[config.mk]
export PLATFORM = ihp-sg13g2
export DESIGN_NAME = frame_proc_sequencer
export DESIGN_NICKNAME = d
export VERILOG_FILES = /design/src/rtl/frame_proc_pkg.sv /design/src/rtl/frame_proc_sequencer_pixel_op.sv /design/src/rtl/frame_proc_sequencer.sv
export SDC_FILE = /design/constraint.sdc
export NUM_CORES = 1
export LEC_CHECK = 0
export BUFFER_PORTS_ARGS = -buffer_cell sg13g2_buf_2
export CORE_ASPECT_RATIO = 1.5
export CORE_MARGIN = 20
export CORE_UTILIZATION = 40
export CTS_CLUSTER_DIAMETER = 200
export DETAILED_ROUTE_END_ITERATION = 6
export HOLD_SLACK_MARGIN = 0.06
export PLACE_DENSITY = 0.64
export SLEW_MARGIN = 20
export SYNTH_ARGS = -nofsm -noshare
export SYNTH_HDL_FRONTEND = slang
export SYNTH_SLANG_ARGS = --single-unit
[constraint.sdc]
create_clock -name CLK100MHZ -period 2.2 [get_ports CLK100MHZ]
set_input_delay 0.44 -clock CLK100MHZ [delete_from_list [all_inputs] [get_ports CLK100MHZ]]
set_output_delay 0.44 -clock CLK100MHZ [all_outputs]
set_load 0.01 [all_outputs]
[src/rtl/frame_proc_pkg.sv]
// Shared definitions for the frame processing sequencer: FSM states, pixel
// operation encodings, pixel channel layout and the luma helper.
package frame_proc_pkg;

  typedef enum logic [2:0] {
    IDLE,
    WAIT_FS,
    RUN,
    DRAIN,
    ABORT_DRAIN,
    DONE
  } state_t;

  localparam logic [1:0] OP_PASS = 2'b00;
  localparam logic [1:0] OP_GRAY = 2'b01;
  localparam logic [1:0] OP_INV  = 2'b10;
  localparam logic [1:0] OP_THR  = 2'b11;

  // Pixel layout is {R,G,B}, four bits per channel.
  localparam int PIX_W = 12;
  localparam int CH_W  = 4;
  localparam int R_LSB = 8;
  localparam int G_LSB = 4;
  localparam int B_LSB = 0;

  // (R + 2G + B) >> 2; the 6-bit sum cannot overflow (max 60).
  function automatic logic [CH_W-1:0] luma(input logic [PIX_W-1:0] p);
    logic [5:0] sum_w;
    sum_w = {2'b00, p[R_LSB +: CH_W]}
          + {1'b0, p[G_LSB +: CH_W], 1'b0}
          + {2'b00, p[B_LSB +: CH_W]};
    return sum_w[5:2];
  endfunction

endpackage

[src/rtl/frame_proc_sequencer_pixel_op.sv]
// pixel_op: combinational per-pixel transform (pass, gray, invert, threshold).
module pixel_op
  import frame_proc_pkg::*;
(
  input  logic [1:0]       op,
  input  logic [CH_W-1:0]  threshold,
  input  logic [PIX_W-1:0] pixel,
  output logic [PIX_W-1:0] result
);

  logic [CH_W-1:0] y;

  always_comb begin
    y      = luma(pixel);
    result = pixel;
    case (op)
      OP_PASS: result = pixel;
      OP_GRAY: result = {y, y, y};
      OP_INV:  result = ~pixel;
      OP_THR:  result = (y >= threshold) ? 12'hFFF : 12'h000;
      default: result = pixel;
    endcase
  end

endmodule

[src/rtl/frame_proc_sequencer.sv]
// frame_proc_sequencer: streams a framebuffer through pixel_op via a fixed-latency
// read port and writes each result back. FRAME_PROC_CONTINUOUS_EN: repeat every frame until abort.
module frame_proc_sequencer
  import frame_proc_pkg::*;
#(
  parameter int ADDR_W    = 19,
  parameter int PIX_COUNT = 307200,
  parameter int RD_LAT    = 2
) (
  input  logic              CLK100MHZ,
  input  logic              rst,
  input  logic              start,
  input  logic              abort,
  input  logic              frame_sync,
  input  logic              stall,
  input  logic [1:0]        op_sel,
  input  logic [3:0]        threshold,
  input  logic [PIX_W-1:0]  rdata_alu,
  output logic [ADDR_W-1:0] raddr_alu,
  output logic [ADDR_W-1:0] waddr_alu,
  output logic [PIX_W-1:0]  wdata_alu,
  output logic              wen_alu,
  output logic              busy,
  output logic              done,
  output logic [7:0]        frame_cnt
);

  localparam logic [ADDR_W-1:0] LAST_ADDR = ADDR_W'(PIX_COUNT - 1);

  state_t            state_reg, state_next;
  logic [ADDR_W-1:0] ptr_reg, ptr_next;
  logic [1:0]        op_reg, op_next;
  logic [3:0]        thr_reg, thr_next;
  logic [7:0]        cnt_reg, cnt_next;
  logic              issue;
  logic              pipe_empty;
`ifdef FRAME_PROC_CONTINUOUS_EN
  logic              stop_reg, stop_next;
`endif

  logic              pipe_valid_reg [RD_LAT];
  logic [ADDR_W-1:0] pipe_addr_reg  [RD_LAT];
  logic [PIX_W-1:0]  op_result;
  logic              wen_reg;
  logic [ADDR_W-1:0] waddr_reg;
  logic [PIX_W-1:0]  wdata_reg;

  always_ff @(posedge CLK100MHZ) begin
    if (rst) begin
      state_reg <= IDLE;
      ptr_reg   <= '0;
      op_reg    <= OP_PASS;
      thr_reg   <= '0;
      cnt_reg   <= '0;
`ifdef FRAME_PROC_CONTINUOUS_EN
      stop_reg  <= 1'b0;
`endif
    end else begin
      state_reg <= state_next;
      ptr_reg   <= ptr_next;
      op_reg    <= op_next;
      thr_reg   <= thr_next;
      cnt_reg   <= cnt_next;
`ifdef FRAME_PROC_CONTINUOUS_EN
      stop_reg  <= stop_next;
`endif
    end
  end

  always_comb begin
    state_next = state_reg;
    ptr_next   = ptr_reg;
    op_next    = op_reg;
    thr_next   = thr_reg;
    cnt_next   = cnt_reg;
    issue      = 1'b0;
`ifdef FRAME_PROC_CONTINUOUS_EN
    stop_next  = stop_reg;
`endif
    case (state_reg)
      IDLE: begin
        if (start) begin
          state_next = WAIT_FS;
          op_next    = op_sel;
          thr_next   = threshold;
        end
      end
      WAIT_FS: begin
        if (abort) begin
          state_next = IDLE;
        end else if (frame_sync) begin
          state_next = RUN;
          ptr_next   = '0;
        end
      end
      RUN: begin
        // An abort suppresses the read of its own cycle.
        if (abort) begin
          state_next = ABORT_DRAIN;
        end else if (!stall) begin
          issue = 1'b1;
          if (ptr_reg == LAST_ADDR) begin
            state_next = DRAIN;
          end else begin
            ptr_next = ptr_reg + ADDR_W'(1);
          end
        end
      end
      DRAIN: begin
`ifdef FRAME_PROC_CONTINUOUS_EN
        if (abort) stop_next = 1'b1;
`endif
        if (pipe_empty) state_next = DONE;
      end
      ABORT_DRAIN: begin
        if (pipe_empty) state_next = IDLE;
      end
      DONE: begin
        cnt_next = cnt_reg + 8'd1;
`ifdef FRAME_PROC_CONTINUOUS_EN
        stop_next  = 1'b0;
        state_next = (abort || stop_reg) ? IDLE : WAIT_FS;
`else
        state_next = IDLE;
`endif
      end
      default: state_next = IDLE;
    endcase
  end

  always_comb begin
    pipe_empty = 1'b1;
    for (int i = 0; i < RD_LAT; i++) begin
      if (pipe_valid_reg[i]) pipe_empty = 1'b0;
    end
  end

  // Read-latency tracker: advances every cycle, stalled cycles carry invalid slots.
  genvar gi;
  generate
    for (gi = 0; gi < RD_LAT; gi++) begin : g_pipe
      if (gi == 0) begin : g_head
        always_ff @(posedge CLK100MHZ) begin
          if (rst) begin
            pipe_valid_reg[gi] <= 1'b0;
            pipe_addr_reg[gi]  <= '0;
          end else begin
            pipe_valid_reg[gi] <= issue;
            pipe_addr_reg[gi]  <= ptr_reg;
          end
        end
      end else begin : g_tail
        always_ff @(posedge CLK100MHZ) begin
          if (rst) begin
            pipe_valid_reg[gi] <= 1'b0;
            pipe_addr_reg[gi]  <= '0;
          end else begin
            pipe_valid_reg[gi] <= pipe_valid_reg[gi-1];
            pipe_addr_reg[gi]  <= pipe_addr_reg[gi-1];
          end
        end
      end
    end
  endgenerate

  pixel_op u_pixel_op (
    .op        (op_reg),
    .threshold (thr_reg),
    .pixel     (rdata_alu),
    .result    (op_result)
  );

  always_ff @(posedge CLK100MHZ) begin
    if (rst) begin
      wen_reg   <= 1'b0;
      waddr_reg <= '0;
      wdata_reg <= '0;
    end else begin
      wen_reg <= pipe_valid_reg[RD_LAT-1];
      if (pipe_valid_reg[RD_LAT-1]) begin
        waddr_reg <= pipe_addr_reg[RD_LAT-1];
        wdata_reg <= op_result;
      end
    end
  end

  assign raddr_alu = ptr_reg;
  assign waddr_alu = waddr_reg;
  assign wdata_alu = wdata_reg;
  assign wen_alu   = wen_reg;
  assign busy      = (state_reg != IDLE);
  assign done      = (state_reg == DONE);
  assign frame_cnt = cnt_reg;

endmodule

[ihp-sg13g2_excerpts/config.mk]
# From ihp-sg13g2/config.mk (excerpt)
# The design's config.mk overrides what is set with ?=.
export DONT_USE_CELLS += \
sg13g2_lgcp_1 \
sg13g2_sighold \
sg13g2_slgcp_1 \
sg13g2_dfrbp_2
export IO_PLACER_V ?= Metal2
export IO_PLACER_H ?= Metal3
export CORE_MARGIN ?= 17.5
export PLACE_DENSITY ?= 0.65
export MIN_ROUTING_LAYER    ?= Metal2
export MAX_ROUTING_LAYER    ?= Metal5
[ihp-sg13g2_excerpts/tech.lef]
# From ihp-sg13g2/lef/sg13g2_tech.lef (excerpt)
LAYER Metal1
  TYPE ROUTING ;
  DIRECTION HORIZONTAL ;
  PITCH 0.42 ;
  WIDTH 0.16 ;
END Metal1
LAYER Metal2
  TYPE ROUTING ;
  DIRECTION VERTICAL ;
  PITCH 0.48 ;
  WIDTH 0.20 ;
END Metal2
LAYER Metal3
  TYPE ROUTING ;
  DIRECTION HORIZONTAL ;
  PITCH 0.42 ;
  WIDTH 0.20 ;
END Metal3
LAYER Metal4
  TYPE ROUTING ;
  DIRECTION VERTICAL ;
  PITCH 0.48 ;
  WIDTH 0.20 ;
END Metal4
LAYER Metal5
  TYPE ROUTING ;
  DIRECTION HORIZONTAL ;
  PITCH 0.42 ;
  WIDTH 0.20 ;
END Metal5
# From ihp-sg13g2/lef/sg13g2_stdcell.lef (excerpt)
SITE CoreSite
  CLASS CORE ;
  SIZE 0.48 BY 3.78 ;
END CoreSite
[ihp-sg13g2_excerpts/setRC.tcl]
# From ihp-sg13g2/setRC.tcl (excerpt)
# Resistance in kohm and capacitance in pF, per um of wire. Final timing uses extracted values instead.
set_layer_rc -layer Metal2 -resistance 2.53519E-03 -capacitance 1.69121E-04
set_layer_rc -layer Metal3 -resistance 1.54329E-03 -capacitance 1.82832E-04
set_layer_rc -layer Metal4 -resistance 6.31424E-04 -capacitance 1.66454E-04
set_layer_rc -layer Metal5 -resistance 6.84051E-04 -capacitance 8.57431E-05
set_wire_rc -signal -resistance 2.07259E-03 -capacitance 1.73072E-04
set_wire_rc -clock -resistance 2.48603E-03 -capacitance 1.44812E-04
[ihp-sg13g2_excerpts/cells.lib]
/* Parts of the Liberty data used for synthesis and timing (excerpt, values as in the source). It
   holds, for a selection of cell families, the type with the most instances after synthesis of run
   1. It also covers part of the worst setup path after layout of run 1. Delay tables are given for
   some arcs of that path, cut to the rows and columns near its slews and loads. Of an arc's
   conditions, only those that set its delay on the path are kept. The other tables are samples, cut
   to their first index points. Everything else is left out. */
/* ihp-sg13g2/lib/sg13g2_stdcell_typ_1p20V_25C.lib */
library (sg13g2_stdcell_typ_1p20V_25C) {
  delay_model : table_lookup;
  capacitive_load_unit (1,pf);
  leakage_power_unit : "1pW";
  time_unit : "1ns";
  voltage_unit : "1V";
  input_threshold_pct_fall : 50;
  input_threshold_pct_rise : 50;
  nom_temperature : 25;
  nom_voltage : 1.2;
  output_threshold_pct_fall : 50;
  output_threshold_pct_rise : 50;
  slew_lower_threshold_pct_fall : 20;
  slew_lower_threshold_pct_rise : 20;
  slew_upper_threshold_pct_fall : 80;
  slew_upper_threshold_pct_rise : 80;
  operating_conditions (sg13g2_stdcell_typ_1p20V_25C) {
    process : 1;
    temperature : 25;
    voltage : 1.2;
  }
  lu_table_template (TIMING_DELAY_7x7ds1) {
    variable_1 : input_net_transition;
    variable_2 : total_output_net_capacitance;
  }
  power_lut_template (passive_POWER_7x1ds1) {
    variable_1 : input_transition_time;
  }
  cell (sg13g2_a21oi_1) {
    area : 9.072;
    cell_leakage_power : 114.477;
    pin (Y) {
      direction : "output";
      function : "!((A1*A2)+B1)";
      max_capacitance : 0.3;
      timing () {
        related_pin : "B1";
        timing_sense : negative_unate;
        timing_type : combinational;
        when : "(A1 * !A2)";
        cell_fall (TIMING_DELAY_7x7ds1) {
          index_1 ("0.0186, 0.0966, 0.174");
          index_2 ("0.001, 0.0234");
          values ( \
            "0.0222611, 0.0743531", \
            "0.0440485, 0.120523", \
            "0.0556424, 0.155019" \
          );
        }
      }
    }
    pin (A1) {
      direction : "input";
      capacitance : 0.00301392;
    }
    pin (A2) {
      direction : "input";
      capacitance : 0.00304949;
    }
    pin (B1) {
      direction : "input";
      capacitance : 0.00287829;
    }
  }
  cell (sg13g2_buf_2) {
    area : 9.072;
    pin (X) {
      direction : "output";
      function : "A";
      max_capacitance : 0.6;
      timing () {
        related_pin : "A";
        timing_sense : positive_unate;
        timing_type : combinational;
        cell_fall (TIMING_DELAY_7x7ds1) {
          index_1 ("0.0966, 0.174, 0.3294");
          index_2 ("0.001, 0.0468, 0.078");
          values ( \
            "0.0973287, 0.160149, 0.195372", \
            "0.121182, 0.185907, 0.221283", \
            "0.154834, 0.224317, 0.259635" \
          );
        }
      }
    }
    pin (A) {
      direction : "input";
      capacitance : 0.00261926;
    }
  }
  cell (sg13g2_dfrbpq_1) {
    area : 48.9888;
    cell_leakage_power : 510.516;
    pin (Q) {
      direction : "output";
      function : "IQ";
      max_capacitance : 0.3;
    }
    pin (CLK) {
      direction : "input";
      capacitance : 0.00276968;
      internal_power () {
        rise_power (passive_POWER_7x1ds1) {
          index_1 ("0.0186, 0.0966, 0.174");
          values ( \
            "0.0110468, 0.0106605, 0.0106869" \
          );
        }
      }
    }
    pin (D) {
      direction : "input";
      capacitance : 0.00141962;
    }
    pin (RESET_B) {
      direction : "input";
      capacitance : 0.00508666;
    }
    ff (IQ,IQN) {
      clear : "RESET_B'";
      clocked_on : "CLK";
      next_state : "D";
    }
  }
  cell (sg13g2_nand2_1) {
    area : 7.2576;
    cell_leakage_power : 81.2456;
    pin (Y) {
      direction : "output";
      function : "!(A*B)";
      max_capacitance : 0.3;
    }
    pin (A) {
      direction : "input";
      capacitance : 0.00288593;
    }
    pin (B) {
      direction : "input";
      capacitance : 0.00297812;
    }
  }
  cell (sg13g2_nand4_1) {
    area : 10.8864;
    pin (Y) {
      direction : "output";
      function : "!(A*B*C*D)";
      max_capacitance : 0.3;
      timing () {
        related_pin : "D";
        timing_sense : negative_unate;
        timing_type : combinational;
        cell_fall (TIMING_DELAY_7x7ds1) {
          index_1 ("0.0186, 0.0966, 0.174, 0.3294");
          index_2 ("0.001, 0.0234");
          values ( \
            "0.0829563, 0.26089", \
            "0.108794, 0.289985", \
            "0.1265, 0.313436", \
            "0.15249, 0.354015" \
          );
        }
      }
    }
    pin (A) {
      direction : "input";
      capacitance : 0.00287103;
    }
    pin (B) {
      direction : "input";
      capacitance : 0.00301034;
    }
    pin (C) {
      direction : "input";
      capacitance : 0.00302907;
    }
    pin (D) {
      direction : "input";
      capacitance : 0.00299934;
    }
  }
  cell (sg13g2_nor2_1) {
    area : 7.2576;
    cell_leakage_power : 82.9235;
    pin (Y) {
      direction : "output";
      function : "!(A+B)";
      max_capacitance : 0.3;
    }
    pin (A) {
      direction : "input";
      capacitance : 0.00304068;
    }
    pin (B) {
      direction : "input";
      capacitance : 0.00291906;
    }
  }
  cell (sg13g2_nor4_2) {
    area : 21.7728;
    pin (Y) {
      direction : "output";
      function : "!(A+B+C+D)";
      max_capacitance : 0.6;
      timing () {
        related_pin : "B";
        timing_sense : negative_unate;
        timing_type : combinational;
        cell_rise (TIMING_DELAY_7x7ds1) {
          index_1 ("0.0966, 0.174");
          index_2 ("0.001, 0.0468, 0.078");
          values ( \
            "0.131772, 0.407908, 0.592791", \
            "0.148284, 0.429142, 0.614416" \
          );
        }
      }
    }
    pin (A) {
      direction : "input";
      capacitance : 0.00575888;
    }
    pin (B) {
      direction : "input";
      capacitance : 0.00571716;
    }
    pin (C) {
      direction : "input";
      capacitance : 0.00567206;
    }
    pin (D) {
      direction : "input";
      capacitance : 0.00553397;
    }
  }
  cell (sg13g2_xnor2_1) {
    area : 14.5152;
    pin (Y) {
      direction : "output";
      function : "!(A^B)";
      max_capacitance : 0.3;
      timing () {
        related_pin : "A";
        timing_sense : non_unate;
        timing_type : combinational;
        cell_fall (TIMING_DELAY_7x7ds1) {
          index_1 ("0.174, 0.3294, 0.6408");
          index_2 ("0.0234, 0.039");
          values ( \
            "0.212407, 0.280224", \
            "0.265173, 0.340749", \
            "0.347975, 0.440099" \
          );
        }
      }
      timing () {
        related_pin : "B";
        timing_sense : non_unate;
        timing_type : combinational;
        cell_rise (TIMING_DELAY_7x7ds1) {
          index_1 ("0.0186, 0.0966");
          index_2 ("0.0234, 0.039, 0.0648");
          values ( \
            "0.18021, 0.270233, 0.418857", \
            "0.216223, 0.306536, 0.455278" \
          );
        }
      }
    }
    pin (A) {
      direction : "input";
      capacitance : 0.00562179;
    }
    pin (B) {
      direction : "input";
      capacitance : 0.00508831;
    }
  }
}
# Word level (Yosys, flattened, before mapping)
# Memory sizes are Yosys's and may differ from the RTL's. A register that Yosys moved wholly into a read port is not among the register bits.
# Index checks and enable logic that the tools add are counted.
[totals] reg_bits=49 mem_bits_rw=40 in_bits=24 out_inout_bits=61 elab_cells=75 n_memories=2
[op_classes] addsub=4 magnitude_cmp=1 n_eq_ne=20 mux=29 bitwise=5 reduce_logical=7
[mem_list] name="pipe_addr_reg" words=2 word_bits=19 read_ports=2 rd_ports_with_merged_regs=1 write_ports=2 line="frame_proc_sequencer.sv:42" source="logic [ADDR_W-1:0] pipe_addr_reg [RD_LAT];"
[mem_list] name="pipe_valid_reg" words=2 word_bits=1 read_ports=2 rd_ports_with_merged_regs=0 write_ports=2 line="frame_proc_sequencer.sv:41" source="logic pipe_valid_reg [RD_LAT];"
[op_table] operator="19-bit 2-to-1 mux" count=7
[op_table] operator="12-bit one-hot mux with 4 select lines" count=1
[op_table] operator="19-bit one-hot mux with 2 select lines" count=1
[op_table] operator="3-bit 2-to-1 mux" count=8
[op_table] operator="19-bit by 1-bit adder with 19-bit output (second input constant)" count=1
[op_table] operator="19-bit == test (second input constant)" count=1
[op_table] operator="2-bit != test (second input constant)" count=8
[op_table] operator="3-bit one-hot mux with 5 select lines" count=1
[op_table] operator="12-bit 2-to-1 mux" count=1
[op_table] operator="12-bit NOT" count=1
[op_table] operator="6-bit AND reduction" count=2
[op_table] operator="1-bit 2-to-1 mux" count=10
[op_table] operator="3-bit != test (second input constant)" count=3
[op_table] operator="8-bit by 1-bit adder with 8-bit output (second input constant)" count=1
[op_table] operator="4-bit by 5-bit adder with 6-bit output" count=1
[op_table] operator="6-bit by 4-bit adder with 6-bit output" count=1
[op_table] operator="3-bit by 2-bit == test with 1-bit output (second input constant)" count=2
[op_table] operator="3-bit == test (second input constant)" count=2
[op_table] operator="2-bit == test (second input constant)" count=2
[op_table] operator="4-bit >= comparator" count=1
[op_table] operator="1-bit bitwise OR" count=4
[op_table] operator="3-bit by 1-bit == test with 1-bit output (second input constant)" count=1
[op_table] operator="3-bit logical NOT" count=1
[op_table] operator="3-bit nonzero test" count=1
[op_table] operator="other kinds (4)" count=4

# Depth between registers and ports, before layout
# Gate-level depths: netlist of run 1.
[depth] word_depth=5 depth_mapped=10 ltp_nobuf=8

# Modules after synthesis
# Synthesis of run 1 repeated with hierarchy kept, for this count alone.
[unflattened] hier_cells=608 hier_area_um2=10035.2
[modules_own_cells] mod="frame_proc_sequencer" n_inst=1 cells_per_inst=467 area_each_um2=8627.4 seq_area_each_um2=5290.8
[modules_own_cells] mod="pixel_op" n_inst=1 cells_per_inst=141 area_each_um2=1407.7 seq_area_each_um2=0.0

# Worst setup path after synthesis of run 1
# Ideal clock, no wire load.
[synth_path] path_kind="input -> register" startpoint="input rdata_alu[3]" endpoint="register wdata_reg[10] (netlist: wdata_alu[10])" setup_ps=124 arrival_ps=1643 t_required_ps=2076 slack_ps=433 cell_stages=10 path_buffers=2 cell_sequence="buf_8 -> xor2_1 -> xnor2_1 -> xnor2_1 -> nor4_2 -> a21oi_1 -> a221oi_1 -> nand4_1 -> buf_4 -> a21oi_1"
[synth_between] elab_chain_len=4
[synth_lines] item="start, declared" line="frame_proc_sequencer.sv:18" source="input logic [PIX_W-1:0] rdata_alu,"
[synth_lines] item="6-bit by 4-bit adder with 6-bit output (*)" line="frame_proc_pkg.sv:31" source="+ {2'b00, p[B_LSB +: CH_W]};"
[synth_lines] item="4-bit >= comparator" line="frame_proc_sequencer_pixel_op.sv:20" source="OP_THR: result = (y >= threshold) ? 12'hFFF : 12'h000;"
[synth_lines] item="12-bit 2-to-1 mux" line="frame_proc_sequencer_pixel_op.sv:20"
[synth_lines] item="12-bit one-hot mux with 4 select lines (*)" line="frame_proc_sequencer_pixel_op.sv:16" source="case (op)"
[synth_lines] item="end signal, assigned" line="frame_proc_sequencer.sv:182" source="wdata_reg <= op_result;"
[synth_lines] item="end, declared" line="frame_proc_sequencer.sv:46" source="logic [PIX_W-1:0] wdata_reg;"
# Mark *: on every way between the ends. The rest lies on a longest branch, timed or not.
# A chain may end at the register's enable or synchronous reset.

# Final worst setup path of run 1
[layout_path] startpoint="input rdata_alu[11]" endpoint="register wdata_reg[9] (netlist: wdata_alu[9])"
[layout_between] elab_chain_len=5
[layout_lines] item="4-bit by 5-bit adder with 6-bit output (*)" line="frame_proc_pkg.sv:30" source="+ {1'b0, p[G_LSB +: CH_W], 1'b0}"
[layout_lines] item="6-bit by 4-bit adder with 6-bit output (*)" line="frame_proc_pkg.sv:31"
[layout_lines] item="4-bit >= comparator" line="frame_proc_sequencer_pixel_op.sv:20"
[layout_lines] item="12-bit 2-to-1 mux" line="frame_proc_sequencer_pixel_op.sv:20"
[layout_lines] item="12-bit one-hot mux with 4 select lines (*)" line="frame_proc_sequencer_pixel_op.sv:16"
# Marked as above.

# Cells and area after synthesis of run 1, for the excerpt's cell types
[synth_cells_by_type] lib_cell="dfrbpq_1" count=108 total_area_um2=5290.8
[synth_cells_by_type] lib_cell="nor2_1" count=54 total_area_um2=391.9
[synth_cells_by_type] lib_cell="a21oi_1" count=45 total_area_um2=408.2
[synth_cells_by_type] lib_cell="nand2_1" count=43 total_area_um2=312.1
[synth_cells_by_type] lib_cell="xnor2_1" count=20 total_area_um2=290.3
[synth_cells_by_type] lib_cell="nand4_1" count=10 total_area_um2=108.9
[synth_cells_by_type] lib_cell="buf_2" count=6 total_area_um2=54.4
[synth_cells_by_type] lib_cell="nor4_2" count=1 total_area_um2=21.8
[synth_cells_by_type] lib_cell="other types (29)" count=265 total_area_um2=2768.7
[synth_cells_by_type] lib_cell="all cells" count=552 total_area_um2=9647.1

# Cell delays on the worst setup path of the routed design of run 1
# Extracted parasitics: loads include the wires, and delays are computed at the effective capacitance, not at the whole load.
[layout_path_start] path_kind="input -> register" input_arrival_ns=0.4400
[layout_path_arcs] lib_cell="buf_2" pins="A to X" edges="rise to rise" wire_delay_in_ns=0.0000 input_transition_ns=0.0001 output_load_pF=0.0291 cell_delay_ns=0.0899
[layout_path_arcs] lib_cell="xor2_1" pins="B to X" edges="rise to rise" wire_delay_in_ns=0.0003 input_transition_ns=0.0680 output_load_pF=0.0062 cell_delay_ns=0.1245
[layout_path_arcs] lib_cell="xnor2_1" pins="B to Y" edges="rise to rise" wire_delay_in_ns=0.0000 input_transition_ns=0.0786 output_load_pF=0.0242 cell_delay_ns=0.2125
[layout_path_arcs] lib_cell="xnor2_1" pins="A to Y" edges="rise to fall" wire_delay_in_ns=0.0006 input_transition_ns=0.2223 output_load_pF=0.0239 cell_delay_ns=0.2311
[layout_path_arcs] lib_cell="nor4_2" pins="B to Y" edges="fall to rise" wire_delay_in_ns=0.0002 input_transition_ns=0.1700 output_load_pF=0.0101 cell_delay_ns=0.2032
[layout_path_arcs] lib_cell="a21oi_1" pins="B1 to Y" edges="rise to fall" wire_delay_in_ns=0.0001 input_transition_ns=0.1499 output_load_pF=0.0038 cell_delay_ns=0.0634
[layout_path_arcs] lib_cell="a221oi_1" pins="B1 to Y" edges="fall to rise" wire_delay_in_ns=0.0000 input_transition_ns=0.0607 output_load_pF=0.0070 cell_delay_ns=0.1641
[layout_path_arcs] lib_cell="nand4_1" pins="D to Y" edges="rise to fall" wire_delay_in_ns=0.0001 input_transition_ns=0.1539 output_load_pF=0.0226 cell_delay_ns=0.3005
[layout_path_arcs] lib_cell="buf_2" pins="A to X" edges="fall to fall" wire_delay_in_ns=0.0007 input_transition_ns=0.2748 output_load_pF=0.0341 cell_delay_ns=0.1916
[layout_path_arcs] lib_cell="a21oi_1" pins="A1 to Y" edges="fall to rise" wire_delay_in_ns=0.0006 input_transition_ns=0.0706 output_load_pF=0.0037 cell_delay_ns=0.0807
[layout_path_end] arrival_ns=2.1043 t_required_ns=2.3722 slack_ns=0.2679

==> run_results.csv, run 1 <==
group,metric,value,unit
critical_path,critPathBufInv,2,
drt,wirelength,16430,um
timing,finalCritPeriodShare,87.82,%
timing,slew_headroom,83.53,%
drt,ant_nets,0,
critical_path,critPathTopFamily,"XOR/XNOR gates",
global_routing,overflow,0,
critical_path,start_kind,"input port",
finish,utilization,50.45,%
power,power_density,388.4,nW/um2
timing,setup_viol,0,
synth,synth.distinct_cells,37,
floorplanning,rows,49,
clock_tree,cts-root-buf,"buf_8",
floorplanning,dieHeight,230.2,um
timing,finalHoldViolCount,0,
drt,vias,4046,
synth,ys_warn_count,1,
floorplanning,core_area,23380,um2
synth,yosys.area.top_type,"dfrbpq_1",
job,cap_violations,0,
clock_tree,path_clk_slew,30,ps
floorplanning,fp.dieArea,38400,um2
power,leakage,773.3,nW
timing,worstMarginPinSlew,413.0,ps
clock_tree,clk_latency,300,ps
synth,synth_top_area_share,54.84,%
clock_tree,cts_num_sinks,108,
placed_design,place_area,11020,um2
hold_path,hold_class,"reg2reg",
drt,drc,0,
synth,synth_common_cells,"dfrbpq_1 (108), nor2_1 (54), a21oi_1 (45)",
critical_path,slowest_stage,"nand4_1",
global_routing,grt_pass1_vias,4054,
critical_path,critical_path.max_stage_delay,300,ps
critical_path,critical_path_arrival,2100,ps
global_routing,grtUsageTotal,6.040,%
critical_path,critPathKind,"in2reg",
clock_tree,cts-resized-gates,0,
finish,num-fill-cells,1388,
placed_design,place_inst,740,
critical_path,worstSetupEndpointType,"flip-flop",
timing,fin_crit,1932,ps
floorplanning,die_w,166.8,um
placed_design,gp_congestion,0.5452,
drt,wl_per_cell,21.59,um
timing,drv_fanout,1,
timing,final.setup.tns,0,ps
floorplanning,start_util,41.26,%
timing,finalMaxSlewViolations,0,
finish,antennaDiodeCount,0,
timing,rsz0062_at_grt,"false",
timing,hold_ws,253.8,ps
clock_tree,cts_hold_buf,0,
placed_design,dp_hpwl,13240,um
finish,finalInstanceArea,11800,um2
floorplanning,tap_cells,0,
drt,first_iter_violations,169,
drt,drtPass1Iterations,4,
global_routing,grt_max_degree,17,
finish,fin_nets,783,
power,ir_drop,0.005378,V
synth,synth.most_common_cell,"dfrbpq_1",
timing,skew,7.142,ps
finish,multi_input_area,3852,um2
synth,yosys-top-cells-area,"dfrbpq_1 (55%), a21oi_1 (4.2%), nor2_1 (4.1%)",
run_status,violations,"fanout limit",
floorplanning,io_pins,85,
synth,syn_area,9647,um2
finish,regArea,5291,um2
drt,via_per_inst,5.317,
synth,avgSynthCellArea,17.48,um2
global_routing,antenna_found_initial,0,
synth,synthFlopType,"dfrbpq_1",
run_status,run_status,"finished with violations",
clock_tree,max-clock-path-buffers,2,
clock_tree,h-tree-depth,4,
timing,clock.fmax,517.6,MHz
synth,synth-seq-area-share,54.84,%
clock_tree,numCtsBuffers,17,
critical_path,required,2370,ps
synth,syn_inst,552,
finish,largest_register_ffs,38,
finish,area_growth,22.27,%
finish,instances_no_fill,761,
critical_path,cp_cell_sequence,"buf_2 -> xor2_1 -> xnor2_1 -> xnor2_1 -> nor4_2 -> a21oi_1 -> a221oi_1 -> nand4_1 -> buf_2 -> a21oi_1",
global_routing,grt_pass1_wl,26190,um
placed_design,portBuffers,84,
synth,ys_ff_latch,108,
clock_tree,cts_tree,"done",
clock_tree,cts_setup_buffers,0,
critical_path,critPathMaxFanout,8,
finish,drive_gt1_share,14.32,%
## metrics by stage
stage               setup WS (ps)  power (W)
finish                      267.9   0.004581
detailed placement          2.470   0.002972
floorplan                   432.9   0.002918
global placement            39.42   0.002965
global route                169.7   0.004731
CTS                         322.4   0.004624
## layer usage
layer	vias up	GRT usage, %	routed length, um
Metal3	94	8.223	6367
Metal1	2237	-	-
Metal2	1715	17.06	9600
Metal4	0	0.04808	463
Metal5	-	0	0
## worst register-to-register path: stages (launching register included)
cell	delay (ps)
dfrbpq_1	260
nand4_1	190
nor2_1	190
nand4_1	160
nor4_1	350
nand4_1	220
xor2_1	130
nor2_1	50
## final timing paths
check / slack [ps] / depth (start not counted) / endpoint / startpoint
worst max-delay path: 270 / 10 / wdata_alu[9] / rdata_alu[11]
worst min-delay path: 250 / 1 / pipe_addr_reg[1][11] / pipe_addr_reg[0][11]
worst max register to register: 520 / 7 / raddr_alu[18] / raddr_alu[6]
worst min register to register: 250 / 1 / pipe_addr_reg[1][11] / pipe_addr_reg[0][11]
## report_power, final
part	total (W)	internal (W)	switching [W]
Sequential	0.00269	0.00268	0.0000126
Combinational	0.000259	0.0000996	0.000159
Clock	0.00163	0.00109	0.000536
Total	0.00458	0.00387	0.000708
## layout by cell type, fill, tap and decap left out, types with 16 or more instances in the layout
| cell | synthesis | routed |
|---|---|---|
| a21oi_1 | 45 | 45 |
| nand2b_1 | 34 | 34 |
| tiehi | 1 | 108 |
| nand2_1 | 43 | 43 |
| buf_16 | 0 | 16 |
| o21ai_1 | 33 | 33 |
| dfrbpq_1 | 108 | 108 |
| nor3_1 | 17 | 17 |
| nor2b_1 | 42 | 42 |
| buf_2 | 6 | 87 |
| xor2_1 | 22 | 22 |
| xnor2_1 | 20 | 20 |
| nor2_1 | 54 | 54 |
| buf_1 | 23 | 34 |
| nand3_1 | 16 | 16 |
## cell families after synthesis
logic type	Yosys count	share of synthesized area (%)
AND/OR/NAND/NOR	251	22.96
flip-flops	108	54.84
AO/OA/AOI/OAI	91	9.140
buffers and inverters	51	5.153
XOR/XNOR	42	6.319
multiplexers	8	1.505
other	1	0.07523
## cell type report
type                    count  share of cell area (%)
multi-input cells         392                   32.66
tie cells                 108                   6.645
repair buffers            121                   8.783
flip-flops and latches    108                   44.85
clock inverters             4                  0.1846
inverters                  11                  0.5230
clock buffers              17                   6.353
Power figures use the tool's default switching activity.
==> inputs of run 2 (changes only) <==
Settings changed: PLACE_DENSITY 0.64 to 0.65, SLEW_MARGIN 20 to 15.
==> run 2 against run 1 <==
The flow still finishes with violations (fanout limit). Fmax up 4.2%. Sequential share of layout area about the same. Global-route usage about the same.
==> run_results.csv, run 2 (synthesis results as in run 1) <==
group,metric,value,unit
floorplanning,dieHeight,230.2,um
finish,fin_nets,781,
timing,clock.fmax,539.5,MHz
drt,drtPass1Iterations,4,
hold_path,min_from,"pipe_addr_reg[0][7]",
finish,finalInstanceArea,11780,um2
global_routing,grt_max_degree,17,
critical_path,critPathKind,"in2reg",
critical_path,critical_path_arrival,2020,ps
drt,ant_nets,0,
clock_tree,cts-resized-gates,0,
clock_tree,cts-root-buf,"buf_8",
floorplanning,start_util,41.26,%
timing,finalMaxSlewViolations,0,
global_routing,grtUsageTotal,6.014,%
hold_path,min_to,"pipe_addr_reg[1][7]",
global_routing,overflow,0,
timing,rsz0062_at_grt,"false",
finish,drive_gt1_share,14.49,%
run_status,violations,"fanout limit",
placed_design,place_area,11010,um2
placed_design,gp_congestion,0.5387,
critical_path,worstSetupEndpointType,"flip-flop",
timing,finalHoldViolCount,0,
global_routing,antenna_found_initial,0,
timing,drv_fanout,1,
clock_tree,clk_latency,300,ps
finish,layout_common_cells,"dfrbpq_1 (108), tiehi (108), buf_2 (88)",
drt,first_iter_violations,197,
clock_tree,h-tree-depth,4,
timing,fin_crit,1854,ps
timing,finalCritPeriodShare,84.25,%
critical_path,reg2reg_from,"raddr_alu[1]",
timing,slew_headroom,84.23,%
clock_tree,path_clk_slew,30,ps
timing,setup_viol,0,
finish,num-fill-cells,1358,
floorplanning,io_pins,85,
hold_path,hold_class,"reg2reg",
drt,drc,0,
floorplanning,fp.dieArea,38400,um2
global_routing,grt_pass1_vias,4077,
floorplanning,die_w,166.8,um
drt,wl_per_cell,22.10,um
critical_path,ff2ff_setup_slack,500,ps
critical_path,reg2reg_to,"raddr_alu[10]",
clock_tree,numCtsBuffers,17,
critical_path,start_kind,"input port",
drt,wirelength,16770,um
placed_design,portBuffers,84,
finish,area_growth,22.14,%
drt,via_per_inst,5.402,
floorplanning,tap_cells,0,
clock_tree,cts_num_sinks,108,
timing,worstMarginPinSlew,395.5,ps
clock_tree,cts_tree,"done",
critical_path,reg2reg_depth,9,
floorplanning,rows,49,
timing,final.setup.tns,0,ps
hold_path,hold_path_depth,1,
job,cap_violations,0,
run_status,run_status,"finished with violations",
global_routing,grt_pass1_wl,26090,um
critical_path,required,2370,ps
critical_path,critPathMaxFanout,8,
floorplanning,core_area,23380,um2
power,power_density,389.8,nW/um2
clock_tree,max-clock-path-buffers,2,
finish,largest_register_ffs,38,
power,leakage,779.5,nW
finish,antennaDiodeCount,0,
drt,vias,4100,
timing,skew,5.976,ps
placed_design,dp_hpwl,13450,um
power,ir_drop,0.007519,V
clock_tree,cts_setup_buffers,0,
clock_tree,cts_hold_buf,0,
power,total_power,0.004593,W
[run 2: cell types whose count changed in the layout (fill, tap and decap cells not counted)]
cell / previous run / this run
buf_2: 87 / 88
buf_1: 34 / 31
[run 2: critical path, cell delays in order]
cell and delay (ps):
buf_2 90, xor2_1 130, xnor2_1 230, xnor2_1 240
nor4_2 200, a21oi_1 70, a221oi_1 140, nand4_1 190
buf_1 190, a21oi_1 100
[run 2: area by class of cell]
class                           count  area, um2  area share, %
Sequential cell                   108       5291          44.90
Tie cell                          108      783.8          6.652
Inverter                           11      61.69         0.5236
Clock buffer                       17      749.3          6.360
Timing Repair Buffer              119       1023          8.685
Clock inverter                      4      21.77         0.1848
Multi-Input combinational cell    392       3852          32.69
[run 2: layer usage]
metal	up-vias	routed length (um)	track usage [%]	share of wire, %
Metal1	2228	-	-	-
Metal2	1775	9739	16.85	58
Metal3	97	6510	8.206	39
Metal4	0	522	0.1563	3.1
Metal5	-	0	0	0
[run 2: worst max path at each step]
stage / slack [ps] / from / depth (start not counted) / to
2_1_floorplan: 430 / rdata_alu[3] / 10 / wdata_alu[10]
3_3_place_gp: 150 / rdata_alu[3] / 10 / wdata_alu[5]
3_5_place_dp: 90 / rdata_alu[3] / 10 / wdata_alu[10]
4_1_cts: 410 / rdata_alu[3] / 10 / wdata_alu[11]
5_1_grt: 200 / rdata_alu[3] / 10 / wdata_alu[11]
6_report: 350 / rdata_alu[3] / 10 / wdata_alu[3]
[run 2: stage by stage]
step	utilization [%]	hold WS [ps]	instances	worst slack, ps
6_report	50.39	256.5	759	346.4
3_5_place_dp	47.09	248.6	738	90.79
4_1_cts	50.39	240.9	759	409.4
5_1_grt	50.39	263.9	759	197.6
3_3_place_gp	47.09	248.2	738	145.6
2_1_floorplan	-	246.4	659	432.9
[run 2: power breakdown]
part           internal [W]  total, W  switching, W
sequential          0.00268   0.00269     0.0000125
clock               0.00109   0.00164      0.000544
combinational     0.0000991  0.000263      0.000164
total               0.00387   0.00459      0.000721
